[src/rtl/am2901.sv]
`default_nettype none
// ============================================================================
// Module   : am2901
// Purpose  : 4-bit microprocessor slice. A 16x4 two-port register file, a Q
//            working register and an 8-function ALU, all steered by a 9-bit
//            microinstruction (destination / function / source).
//            Outputs are purely combinational from the inputs and the stored
//            state. Stored state changes only on the rising clock edge.
// Revision : 1.0  initial release
// ----------------------------------------------------------------------------
// Ports
//   clk, reset_n         clock, asynchronous active-low reset
//   I[8:0]               [8:6] destination, [5:3] function, [2:0] source
//   A, B                 register-file read addresses (B is also the write address)
//   D                    direct data input
//   Cn                   carry in, active high
//   OE_n                 Y output enable, active low
//   RAM0_in, RAM3_in     shift-in values for the F shifter
//   Q0_in, Q3_in         shift-in values for the Q shifter
//   Y, Y_oe              data output (0 when disabled), enable = !OE_n
//   RAMx_out/oe, Qx_out/oe  shift-out values and their pin drive enables
//   nG, nP               active-low group generate / propagate
//   Cn4, OVR             carry out, signed overflow
//   F3, F_zero           sign of F, F == 0
// ============================================================================
module am2901 (
   input  logic       clk,
   input  logic       reset_n,
   input  logic [8:0] I,
   input  logic [3:0] A,
   input  logic [3:0] B,
   input  logic [3:0] D,
   input  logic       Cn,
   input  logic       OE_n,
   input  logic       RAM0_in,
   input  logic       RAM3_in,
   input  logic       Q0_in,
   input  logic       Q3_in,
   output logic [3:0] Y,
   output logic       Y_oe,
   output logic       RAM0_out,
   output logic       RAM3_out,
   output logic       Q0_out,
   output logic       Q3_out,
   output logic       RAM0_oe,
   output logic       RAM3_oe,
   output logic       Q0_oe,
   output logic       Q3_oe,
   output logic       nG,
   output logic       nP,
   output logic       Cn4,
   output logic       OVR,
   output logic       F3,
   output logic       F_zero
);

   localparam logic [2:0] DST_QREG  = 3'd0;
   localparam logic [2:0] DST_NOP   = 3'd1;
   localparam logic [2:0] DST_RAMA  = 3'd2;
   localparam logic [2:0] DST_RAMF  = 3'd3;
   localparam logic [2:0] DST_RAMQD = 3'd4;
   localparam logic [2:0] DST_RAMD  = 3'd5;
   localparam logic [2:0] DST_RAMQU = 3'd6;
   localparam logic [2:0] DST_RAMU  = 3'd7;

   logic [3:0] ram_q [16];
   logic [3:0] ram_d [16];
   logic [3:0] q_q;
   logic [3:0] q_d;

   logic [2:0] dst;
   logic [2:0] fnc;
   logic [2:0] src;

   logic [3:0] ra;
   logic [3:0] rb;
   logic [3:0] r_opd;
   logic [3:0] s_opd;
   logic [3:0] r_alu;
   logic [3:0] s_alu;
   logic [4:0] sum5;
   logic [3:0] sum_lo;
   logic [3:0] g_bit;
   logic [3:0] p_bit;
   logic [3:0] f;
   logic       arith;
   logic [3:0] y_int;

   assign dst = I[8:6];
   assign fnc = I[5:3];
   assign src = I[2:0];

   // Reads see the pre-edge contents; a write to the same address appears
   // only after the edge.
   assign ra = ram_q[A];
   assign rb = ram_q[B];

   // Operand source selection
   always_comb begin
      r_opd = 4'h0;
      s_opd = 4'h0;
      case (src)
         3'd0: begin r_opd = ra;   s_opd = q_q;  end
         3'd1: begin r_opd = ra;   s_opd = rb;   end
         3'd2: begin r_opd = 4'h0; s_opd = q_q;  end
         3'd3: begin r_opd = 4'h0; s_opd = rb;   end
         3'd4: begin r_opd = 4'h0; s_opd = ra;   end
         3'd5: begin r_opd = D;    s_opd = ra;   end
         3'd6: begin r_opd = D;    s_opd = q_q;  end
         default: begin r_opd = D; s_opd = 4'h0; end
      endcase
   end

   // Subtraction is done as an addition of the complemented operand, so the
   // flags are always derived from a single adder on (r_alu, s_alu).
   assign arith = (fnc == 3'd0) || (fnc == 3'd1) || (fnc == 3'd2);
   assign r_alu = (fnc == 3'd1) ? ~r_opd : r_opd;
   assign s_alu = (fnc == 3'd2) ? ~s_opd : s_opd;

   assign sum5   = {1'b0, r_alu} + {1'b0, s_alu} + {4'b0000, Cn};
   assign sum_lo = {1'b0, r_alu[2:0]} + {1'b0, s_alu[2:0]} + {3'b000, Cn};
   assign g_bit  = r_alu & s_alu;
   assign p_bit  = r_alu | s_alu;

   always_comb begin
      f = 4'h0;
      case (fnc)
         3'd0, 3'd1, 3'd2: f = sum5[3:0];
         3'd3:             f = r_opd | s_opd;
         3'd4:             f = r_opd & s_opd;
         3'd5:             f = ~r_opd & s_opd;
         3'd6:             f = r_opd ^ s_opd;
         default:          f = ~(r_opd ^ s_opd);
      endcase
   end

   // Logic functions force the carry-chain flags to their inactive levels.
   always_comb begin
      nG  = 1'b1;
      nP  = 1'b1;
      Cn4 = 1'b0;
      OVR = 1'b0;
      if (arith) begin
         nG  = ~(g_bit[3] | (p_bit[3] & g_bit[2]) | (p_bit[3] & p_bit[2] & g_bit[1]) |
                 (p_bit[3] & p_bit[2] & p_bit[1] & g_bit[0]));
         nP  = ~(&p_bit);
         Cn4 = sum5[4];
         OVR = sum_lo[3] ^ sum5[4];
      end
   end

   assign F3     = f[3];
   assign F_zero = (f == 4'h0);

   assign y_int = (dst == DST_RAMA) ? ra : f;
   assign Y     = OE_n ? 4'h0 : y_int;
   assign Y_oe  = ~OE_n;

   // Shift pins: the LSB leaves on down shifts, the MSB leaves on up shifts.
   always_comb begin
      RAM0_out = 1'b0;
      RAM0_oe  = 1'b0;
      RAM3_out = 1'b0;
      RAM3_oe  = 1'b0;
      Q0_out   = 1'b0;
      Q0_oe    = 1'b0;
      Q3_out   = 1'b0;
      Q3_oe    = 1'b0;
      case (dst)
         DST_RAMQD: begin
            RAM0_out = f[0];
            RAM0_oe  = 1'b1;
            Q0_out   = q_q[0];
            Q0_oe    = 1'b1;
         end
         DST_RAMD: begin
            RAM0_out = f[0];
            RAM0_oe  = 1'b1;
         end
         DST_RAMQU: begin
            RAM3_out = f[3];
            RAM3_oe  = 1'b1;
            Q3_out   = q_q[3];
            Q3_oe    = 1'b1;
         end
         DST_RAMU: begin
            RAM3_out = f[3];
            RAM3_oe  = 1'b1;
         end
         default: ;
      endcase
   end

   // Next-state for the register file and Q
   always_comb begin
      for (int k = 0; k < 16; k++) begin
         ram_d[k] = ram_q[k];
      end
      q_d = q_q;
      case (dst)
         DST_QREG: q_d = f;
         DST_NOP: ;
         DST_RAMA, DST_RAMF: ram_d[B] = f;
         DST_RAMQD: begin
            ram_d[B] = {RAM3_in, f[3:1]};
            q_d      = {Q3_in, q_q[3:1]};
         end
         DST_RAMD: ram_d[B] = {RAM3_in, f[3:1]};
         DST_RAMQU: begin
            ram_d[B] = {f[2:0], RAM0_in};
            q_d      = {q_q[2:0], Q0_in};
         end
         default: ram_d[B] = {f[2:0], RAM0_in};
      endcase
   end

   always_ff @(posedge clk or negedge reset_n) begin
      if (!reset_n) begin
         for (int k = 0; k < 16; k++) begin
            ram_q[k] <= 4'h0;
         end
         q_q <= 4'h0;
      end else begin
         for (int k = 0; k < 16; k++) begin
            ram_q[k] <= ram_d[k];
         end
         q_q <= q_d;
      end
   end

endmodule
`default_nettype wire
[config.mk]
export PLATFORM = ihp-sg13g2
export DESIGN_NAME = am2901
export DESIGN_NICKNAME = d
export VERILOG_FILES = /design/src/rtl/am2901.sv
export SDC_FILE = /design/constraint.sdc
export NUM_CORES = 1
export LEC_CHECK = 0
export BUFFER_PORTS_ARGS = -buffer_cell sg13g2_buf_2
export CORE_UTILIZATION = 40
export CTS_BUF_LIST = sg13g2_buf_4 sg13g2_buf_8 sg13g2_buf_16
export CTS_CLUSTER_SIZE = 5
export DETAILED_ROUTE_END_ITERATION = 6
export PLACE_DENSITY = 0.65
export SLEW_MARGIN = 20
export SYNTH_ARGS = -nofsm -noshare
export SYNTH_HDL_FRONTEND = slang
export SYNTH_SLANG_ARGS = --single-unit
[constraint.sdc]
create_clock -name clk -period 6.85 [get_ports clk]
set_input_delay 1.37 -clock clk [delete_from_list [all_inputs] [get_ports clk]]
set_output_delay 1.37 -clock clk [all_outputs]
set_load 0.05 [all_outputs]
==> flow_summary.yaml, run 1 <==
status:
  status: "complete, but fails checks"
  violations: "max-fanout violations"
floorplanning:
  die_h_um: 220
  initial_core_util: 0.408
  core_um2: 33400
  die_w_um: 220
  taps: 0
  io_pins: 48
  row_count: 48
  dieArea_um2: 48300
critical_path:
  critPathKind: "input port to output pin"
  cp-end-kind: "output pin"
  critPathRequiredTime_ns: 5.48
  crit_fanout: 8
  cp.arrival_ns: 4.54
  start_kind: "input port"
  reg2reg_depth: 16
placement:
  dpl.cell_count: 1055
  portBuffers: 47
  place_ws_ns: 1.01
  dp_hpwl_um: 27700
  gp_congestion: 0.471
routing:
  wl_um: 35100
  drc_errors: 0
  drt_pass1_iterations: 4
  routed_via_density: 7.35
  drt_iter0_drc: 719
  via_count: 7962
  ant_nets: 0
  wl_per_cell_um: 32.4
timing:
  worst_slew_pin_slew_ns: 0.529
  drv_fanout: 1
  hold_viol_final: 0
  holdWs_ns: 0.310
  final_max_slew_viol_count: 0
  setup_viol: 0
  grt_setup_unrepaired: "false"
  tns_ns: 0
  worst_slack_ns: 0.945
  max_freq_mhz: 169
  fin_crit_ns: 5.91
  period_share: 0.862
  skew_ns: 0.00649
  slew_headroom: 0.789
global_route:
  metal2_usage: 0.234
  antenna_found_initial: 0
  top_usage_layer: "Metal2"
  grt_max_degree: 17
  grt_pass1_vias: 7565
  grtUsagemetal4: 0.000911
  grt-ovfl-total: 0
  grt_first_pass_wirelength_um: 53500
  use_metal3: 0.155
  track_usage: 0.0956
synthesis:
  ys_ff_latch: 68
  yosysMostFrequentCell: "o21ai_1"
  synth_cell_types: 34
  syn_inst: 1009
  ys_top_cells_by_count: "125 x o21ai_1, 104 x a21oi_1, 88 x buf_1"
  synth_area_um2: 13700
  synth_top_area_frac: 0.244
  ys.warnings.count: 1
  synthTopCellsByArea: "dfrbpq_1 24%, mux2_1 8.9%, o21ai_1 8.3%, mux4_1 7.8%, a21oi_1 6.9%"
  ys_dominant_reg_cell: "dfrbpq_1"
  avgSynthCellArea_um2: 13.5
  synth_nets: 1038
  synth_area_leader_cell: "dfrbpq_1"
  synth.yosys.seq_area_share: 0.244
clock_network:
  cts_made_buffers: 17
  clkTransAtPathRegs_ns: 0.03
  htreeDepth: 4
  clock-root-buffer: "buf_8"
  ctsHoldBuffers: 0
  cts.path.max_buffers: 2
  postCtsSetupRepairBufs: 0
  cts_tree: "done"
  clk_latency_ns: 0.30
  cts_resized: 0
  cts_sinks: 68
pwr:
  power.density_nw_per_um2: 133
  irDropWorstVdd_mv: 4.17
  cellLeakagePower_uw: 1.25
cells_and_area:
  utilization: 0.436
  nets: 1103
  final_layout_size_suffix_gt1_frac: 0.0720
  final_cells: 1084
  num_antenna_cells: 0
  multi_input_area_um2: 8980
  syn2layout_area_growth_pct: 6.88
  fillCellCount: 2080
  regArea_um2: 3330
hold_path:
  hold_depth: 2
  hp-class: "flop to flop"
flow_run:
  maxCapViolCount: 0
==> report_power, final <==
group	switching, uW	internal (uW)	total [uW]
logic	361	283	644
clock network	154	354	509
registers	104	685	789
==> cell type report <==
class                           instances  area share
Clock inverter                         12     0.00448
Clock buffer                           17      0.0513
Sequential cell                        68       0.228
Multi-Input combinational cell        789       0.615
Timing Repair Buffer                  168      0.0894
Inverter                               30      0.0113
==> metrics by stage <==
stage                     area, um^2  total power [uW]
final                          14600              1940
after global routing           14600              2040
after CTS                      14600              1940
after detailed placement       13800              1420
after floorplan                13700              1270
after global placement         13800              1420
==> logic make-up (layout without fill, tap and decap cells) <==
group / count (synthesis) / count (layout) / synth area share
AOI/OAI and AO/OA: 343 / 343 / 0.263
buffers and inverters: 152 / 227 / 0.0985
DFF: 68 / 68 / 0.244
and+or+nand+nor: 329 / 329 / 0.204
muxes: 95 / 95 / 0.167
xor gates and xnor gates: 22 / 22 / 0.0234
==> path summary, 6_finish.rpt <==
| check | end | slack (ns) | startpoint |
|---|---|---|---|
| max reg2reg | ram_q[35] | 3.20 | ram_q[36] |
| max | F_zero | 0.94 | B[0] |
| min | ram_q[54] | 0.31 | ram_q[54] |
| min in group asynchronous | ram_q[33] | 1.35 | reset_n |
| max in group asynchronous | q_q[1] | 4.75 | reset_n |
| min reg2reg | ram_q[54] | 0.31 | ram_q[54] |
==> metal layers <==
layer / vias up / routed length, um
Metal1: 3833 / -
Metal2: 3766 / 17000
Metal3: 355 / 16100
Metal4: 8 / 1960
Metal5: - / 25
==> layout by cell type (no fill, tap or decap), types with 28 or more instances in the layout <==
cell type and n:
o21ai_1 125, buf_1 121, a21oi_1 104, nor2_1 84, dfrbpq_1 68, mux2_1 67
nand2_1 64, nand2b_1 54, a221oi_1 49, buf_2 47, inv_1 41, a21o_1 33
nor2b_1 28, mux4_1 28, nand3_1 28
==> state kept, by name (all words and copies together), names as in the netlist <==
register	cells
q_q	4
ram_q	64
==> critical path, cell delays in order <==
cell,delay [ns]
buf_2,0.11
buf_1,0.18
buf_1,0.20
buf_1,0.33
mux4_1,0.31
mux4_1,0.20
a221oi_1,0.28
inv_2,0.15
o21ai_1,0.13
o21ai_1,0.10
a21o_1,0.13
mux4_1,0.19
a22oi_1,0.22
inv_1,0.23
nor4_1,0.19
buf_2,0.19
No activity file was read; power rests on OpenSTA's default activity.
==> run 2, diff against run 1 <==
--- a/config.mk
+++ b/config.mk
@@ -5,6 +5,7 @@
 export SDC_FILE = /design/constraint.sdc
 export NUM_CORES = 1
 export LEC_CHECK = 0
+export ABC_AREA = 1
 export BUFFER_PORTS_ARGS = -buffer_cell sg13g2_buf_2
 export CORE_UTILIZATION = 40
 export CTS_BUF_LIST = sg13g2_buf_4 sg13g2_buf_8 sg13g2_buf_16
==> run 2 against run 1 <==
The flow still finishes with violations (max-fanout violations). Die area is 1.5% lower. Critical path type unchanged. Cell count is 14% higher. Highest routed layer is now Metal4. First-iteration DRC count is 19% lower. Clock skew is 0.0017 ns higher. Via count is 2.5% higher.
==> flow_summary.yaml, run 2 <==
synthesis:
  ys_ff_latch: 68
  ys_dominant_reg_cell: "dfrbpq_1"
  yosys.area_share.xor_xnor: 0.00974
  yosysMostFrequentCell: "nand2_1"
  synthMuxAreaShare: 0
  ys_top_cells_by_count: "232 x nand2_1, 119 x nand2_2, 115 x inv_1"
  synth_top_area_frac: 0.248
  syn_inst: 1148
  synth_nets: 1177
  synth_area_um2: 13400
  synthTopCellsByArea: "dfrbpq_1 25%, nand2_1 13%, nand2_2 9.7%, a21oi_1 7.7%, a21oi_2 4.8%"
  synth_area_leader_cell: "dfrbpq_1"
  synth-compound-area-share: 0.234
  yosys.area_share.simple: 0.387
  synth_cell_types: 32
  avgSynthCellArea_um2: 11.7
  synth_comb_area_leader: "simple AND/OR/NAND/NOR gates"
  ys.warnings.count: 1
  synth.yosys.seq_area_share: 0.248
pwr:
  p_seq_frac: 0.414
  power.share.clock: 0.305
  power.density_nw_per_um2: 118
  cellLeakagePower_uw: 1.23
  pwr-share-comb: 0.282
  p_int_uw: 1140
  irDropWorstVdd_mv: 2.68
  p_sw_frac: 0.322
  report.power.total_uw: 1690
  p_sw_uw: 543
routing:
  wl_um: 34700
  routed_via_density: 6.61
  drc_errors: 0
  via_count: 8164
  drt_iter0_drc: 581
  ant_nets: 0
  drt_pass1_iterations: 5
  wl_per_cell_um: 28.1
global_route:
  track_usage: 0.0974
  antenna_found_initial: 0
  grt-ovfl-total: 0
  grt_first_pass_wirelength_um: 53600
  grt_max_degree: 17
  grt_pass1_vias: 7811
  top_usage_layer: "Metal2"
  grtUsagemetal4: 0.00204
  use_metal3: 0.160
  metal2_usage: 0.235
critical_path:
  cp.arrival_ns: 4.19
  rr_startpoint: "ram_q[48]"
  critPathKind: "input port to output pin"
  crit_start: "B[0]"
  start_kind: "input port"
  crit_fanout: 8
  critPathRequiredTime_ns: 5.48
  cp-end-kind: "output pin"
floorplanning:
  row_count: 48
  die_h_um: 218
  taps: 0
  core_um2: 33100
  io_pins: 48
  dieArea_um2: 47600
  die_w_um: 218
  initial_core_util: 0.405
placement:
  portBuffers: 47
  dpl.cell_count: 1207
  gp_congestion: 0.526
  dp_hpwl_um: 28000
cells_and_area:
  final_common_cell: "nand2_1"
  mostFrequentLayoutCells: "232 x nand2_1, 127 x inv_1, 119 x nand2_2, 114 x a21oi_1, 87 x nor2_1"
  num_antenna_cells: 0
  final_layout_size_suffix_gt1_frac: 0.226
  final_cells: 1236
  top_register: "ram_q"
  syn2layout_area_growth_pct: 6.25
  multi_input_area_um2: 8470
  regArea_um2: 3330
  largest_register_ffs: 64
  top_regs: "ram_q: 64 flops, q_q: 4 flops"
  fillCellCount: 2181
  nets: 1255
timing:
  fin_crit_ns: 5.56
  grt_setup_unrepaired: "false"
  slew_headroom: 0.788
  tns_ns: 0
  setup_viol: 0
  hold_viol_final: 0
  skew_ns: 0.00817
  final_max_slew_viol_count: 0
  drv_fanout: 1
  worst_slew_pin_slew_ns: 0.532
  period_share: 0.812
  max_freq_mhz: 180
  holdWs_ns: 0.339
status:
  status: "complete, but fails checks"
  violations: "max-fanout violations"
clock_network:
  postCtsSetupRepairBufs: 0
  cts_tree: "done"
  clk_latency_ns: 0.31
  cts_resized: 0
  cts.path.max_buffers: 2
  ctsHoldBuffers: 0
  cts_made_buffers: 17
  htreeDepth: 4
  clock-root-buffer: "buf_8"
  clkTransAtPathRegs_ns: 0.03
  cts_sinks: 68
flow_run:
  maxCapViolCount: 0
hold_path:
  hp-class: "flop to flop"
  min_from: "ram_q[53]"
## run 2: changes by cell type after synthesis, moves of 65 or more
| cell | before | now |
|---|---|---|
| mux2_1 | 67 | 0 |
| buf_1 | 88 | 23 |
| nand2_1 | 64 | 232 |
| nand2_2 | 2 | 119 |
| o21ai_1 | 125 | 45 |
| inv_1 | 29 | 115 |
## run 2: logic make-up (layout without fill, tap and decap cells)
group,after synthesis,count (layout)
flip-flops,68,68
AO/OA/AOI/OAI,294,294
buffers and inverters,180,268
AND/OR/NAND/NOR,597,597
XOR/XNOR,9,9
## run 2: path summary, 6_finish.rpt
check | endpoint | slack [ns] | depth (start not counted)
setup / recovery | F_zero | 1.29 | 24
hold / removal | ram_q[53] | 0.34 | 2
setup reg to reg | ram_q[46] | 4.24 | 21
hold reg to reg | ram_q[53] | 0.34 | 2
max in group asynchronous | ram_q[12] | 4.61 | 5
min in group asynchronous | ram_q[34] | 1.25 | 1
## run 2: final cells by class
class | count | area share
inverter | 125 | 0.0511
clock inverter | 12 | 0.00458
timing repair buffer | 114 | 0.0640
multi-input combinational | 900 | 0.594
clock buffer | 17 | 0.0526
sequential | 68 | 0.234
## run 2: power groups by stage
| stage | sequential, uW | combinational (uW) | clock [uW] |
|---|---|---|---|
| global placement | 701 | 461 | 0 |
| global route | 706 | 523 | 537 |
| finish | 698 | 475 | 514 |
| detailed placement | 701 | 468 | 0 |
| floorplan | 671 | 381 | 0 |
| CTS | 697 | 471 | 519 |
## run 2: routing by layer
| layer | wire [um] | part of all wire |
|---|---|---|
| Metal2 | 16500 | 0.48 |
| Metal4 | 2180 | 0.063 |
| Metal3 | 16000 | 0.46 |
| Metal5 | 0 | 0 |
## run 2: critical path, stage by stage
cell and delay (ns):
buf_2 0.08, buf_1 0.19, nor2_2 0.10, buf_1 0.18, buf_1 0.20, nand2_2 0.06
nand2_1 0.05, nor2_1 0.08, nor2_2 0.04, nor2_1 0.09, nand2_2 0.08, a21oi_2 0.12
nand2_2 0.08, xnor2_1 0.13, nor2_2 0.14, inv_4 0.04, o21ai_1 0.07, nand2_2 0.07
nand2_2 0.05, nand2_2 0.10, nand2_2 0.04, o21ai_1 0.18, nor4_1 0.39, buf_2 0.26
## run 2: per-stage QoR
step | util | setup WS [ns] | cell area, um^2
final | 0.431 | 1.29 | 14300
after global routing | 0.431 | 1.10 | 14300
after CTS | 0.431 | 1.34 | 14300
after floorplan | - | 1.98 | 13400
after detailed placement | 0.406 | 1.35 | 13400
after global placement | 0.406 | 1.35 | 13400
==> run 3, diff against run 2 <==
--- a/config.mk
+++ b/config.mk
@@ -11,7 +11,7 @@
 export CTS_BUF_LIST = sg13g2_buf_4 sg13g2_buf_8 sg13g2_buf_16
 export CTS_CLUSTER_SIZE = 5
 export DETAILED_ROUTE_END_ITERATION = 6
-export PLACE_DENSITY = 0.65
+export PLACE_DENSITY = 0.67
 export SLEW_MARGIN = 20
 export SYNTH_ARGS = -nofsm -noshare
 export SYNTH_HDL_FRONTEND = slang
==> constraint.sdc (replaced) <==
create_clock -name clk -period 4.9 [get_ports clk]
set_input_delay 0.98 -clock clk [delete_from_list [all_inputs] [get_ports clk]]
set_output_delay 0.98 -clock clk [all_outputs]
set_load 0.05 [all_outputs]
==> run 3 against run 2 <==
The flow still finishes with violations (max-fanout violations). Cell count is 0.89% higher. Core utilization is 0.24 points higher. Critical path depth is 2 higher. Flip-flop and latch count stayed put. Clock skew is 0.012 ns higher. Critical path type unchanged.
==> flow_summary.yaml, run 3 (synthesis results as in run 2) <==
status:
  status: "complete, but fails checks"
  violations: "max-fanout violations"
floorplanning:
  die_h_um: 218
  dieArea_um2: 47600
  io_pins: 48
  row_count: 48
  initial_core_util: 0.405
  die_w_um: 218
  taps: 0
  core_um2: 33100
cells_and_area:
  num_antenna_cells: 0
  largest_register_ffs: 64
  final_common_cell: "nand2_1"
  nets: 1266
  final_layout_size_suffix_gt1_frac: 0.224
  regArea_um2: 3330
  fillCellCount: 2175
  top_regs: "ram_q: 64 flops, q_q: 4 flops"
  syn2layout_area_growth_pct: 6.84
  mostFrequentLayoutCells: "232 x nand2_1, 127 x inv_1, 119 x nand2_2, 114 x a21oi_1, 87 x nor2_1"
  design_area_um2: 14300
  multi_input_area_um2: 8470
  top_register: "ram_q"
clock_network:
  clock-root-buffer: "buf_8"
  clkTransAtPathRegs_ns: 0.03
  htreeDepth: 4
  ctsHoldBuffers: 0
  cts_sinks: 68
  cts_made_buffers: 17
  postCtsSetupRepairBufs: 0
  cts_tree: "done"
  cts.path.max_buffers: 2
  clk_latency_ns: 0.31
  cts_resized: 0
pwr:
  p_int_uw: 1600
  cellLeakagePower_uw: 1.23
  report.power.total_uw: 2370
  pwr-share-comb: 0.283
  p_sw_frac: 0.323
  power.share.clock: 0.303
  irDropWorstVdd_mv: 5.04
  p_seq_frac: 0.414
  power.density_nw_per_um2: 165
  p_sw_uw: 766
hold_path:
  min_from: "ram_q[20]"
  hp-class: "flop to flop"
  hold-path-endpoint: "ram_q[20]"
  hold_depth: 2
flow_run:
  maxCapViolCount: 0
critical_path:
  rr_startpoint: "ram_q[40]"
  critPathKind: "input port to output pin"
  cp.arrival_ns: 3.41
  reg2reg_depth: 25
  rr_endpoint: "ram_q[46]"
  cp-end-kind: "output pin"
  rrSetupSlack_ns: 2.16
  critPathRequiredTime_ns: 3.92
  crit_fanout: 8
  start_kind: "input port"
timing:
  grt_setup_unrepaired: "false"
  skew_ns: 0.0198
  setup_viol: 0
  holdWs_ns: 0.342
  slew_headroom: 0.816
  final_max_slew_viol_count: 0
  drv_fanout: 1
  worst_slew_pin_slew_ns: 0.460
  max_freq_mhz: 228
  hold_viol_final: 0
  fin_crit_ns: 4.39
  period_share: 0.896
  tns_ns: 0
routing:
  drc_errors: 0
  via_count: 8130
  drt_pass1_iterations: 4
  wl_per_cell_um: 27.9
  wl_um: 34800
  ant_nets: 0
  routed_via_density: 6.52
  drt_iter0_drc: 622
global_route:
  grt_pass1_vias: 7838
  grt_max_degree: 17
  track_usage: 0.0974
  grt-ovfl-total: 0
  antenna_found_initial: 0
  grt_first_pass_wirelength_um: 53000
placement:
  dp_hpwl_um: 28100
  portBuffers: 47
  dpl_cell_area_um2: 13500
  gp_congestion: 0.514
==> run 3: cell types whose count changed in the layout (fill, tap and decap cells not counted), sizes merged <==
cell and delta:
buf +11
==> run 3: how the worst max path moves through the flow <==
stage	startpoint	to	slack (ns)
finish	B[0]	F_zero	0.51
global route	B[0]	F_zero	0.28
CTS	B[0]	F_zero	0.52
detailed placement	B[0]	F_zero	0.52
global placement	B[0]	Y[2]	0.55
floorplan	B[1]	F_zero	0.81
==> run 3: layout make-up <==
class,count,area share
Multi-Input combinational cell,900,0.591
Clock inverter,12,0.00456
Sequential cell,68,0.232
Clock buffer,17,0.0523
Inverter,125,0.0508
Timing Repair Buffer,125,0.0692
==> run 3: per-layer routing <==
metal	up-vias	routed length, um	track usage
Metal3	368	16000	0.160
Metal1	4034	-	-
Metal4	0	2500	0.00417
Metal5	-	0	0
Metal2	3728	16300	0.233
==> run 3: through the flow <==
step / utilization / setup slack, ns / instances
after CTS: 0.433 / 0.516 / 1247
after floorplan: - / 0.809 / 1148
after global routing: 0.433 / 0.284 / 1247
after detailed placement: 0.408 / 0.525 / 1218
final: 0.433 / 0.510 / 1247
after global placement: 0.408 / 0.549 / 1218
==> run 3: power groups by stage <==
stage                     logic [uW]  registers (uW)  clock network (uW)
after CTS                        663             978                 724
after detailed placement         660             984                   0
after global routing             738             990                 755
final                            671             980                 718
after global placement           651             986                   0
after floorplan                  532             938                   0
==> run 3: worst max-delay path: stages <==
cell	delay, ns
buf_2	0.11
buf_1	0.14
nor2_2	0.10
buf_1	0.15
nand2_1	0.06
nand2_1	0.06
nor2_1	0.08
nor2_2	0.05
nor2_1	0.08
nand2_2	0.07
a21oi_2	0.11
nand2_2	0.09
xnor2_1	0.13
nor2_2	0.14
inv_4	0.04
o21ai_1	0.07
nand2_2	0.07
nand2_2	0.04
nand2_2	0.10
nand3_1	0.07
nand2_2	0.06
nand2_2	0.04
nand2_2	0.11
nor4_1	0.13
buf_1	0.17
buf_2	0.18
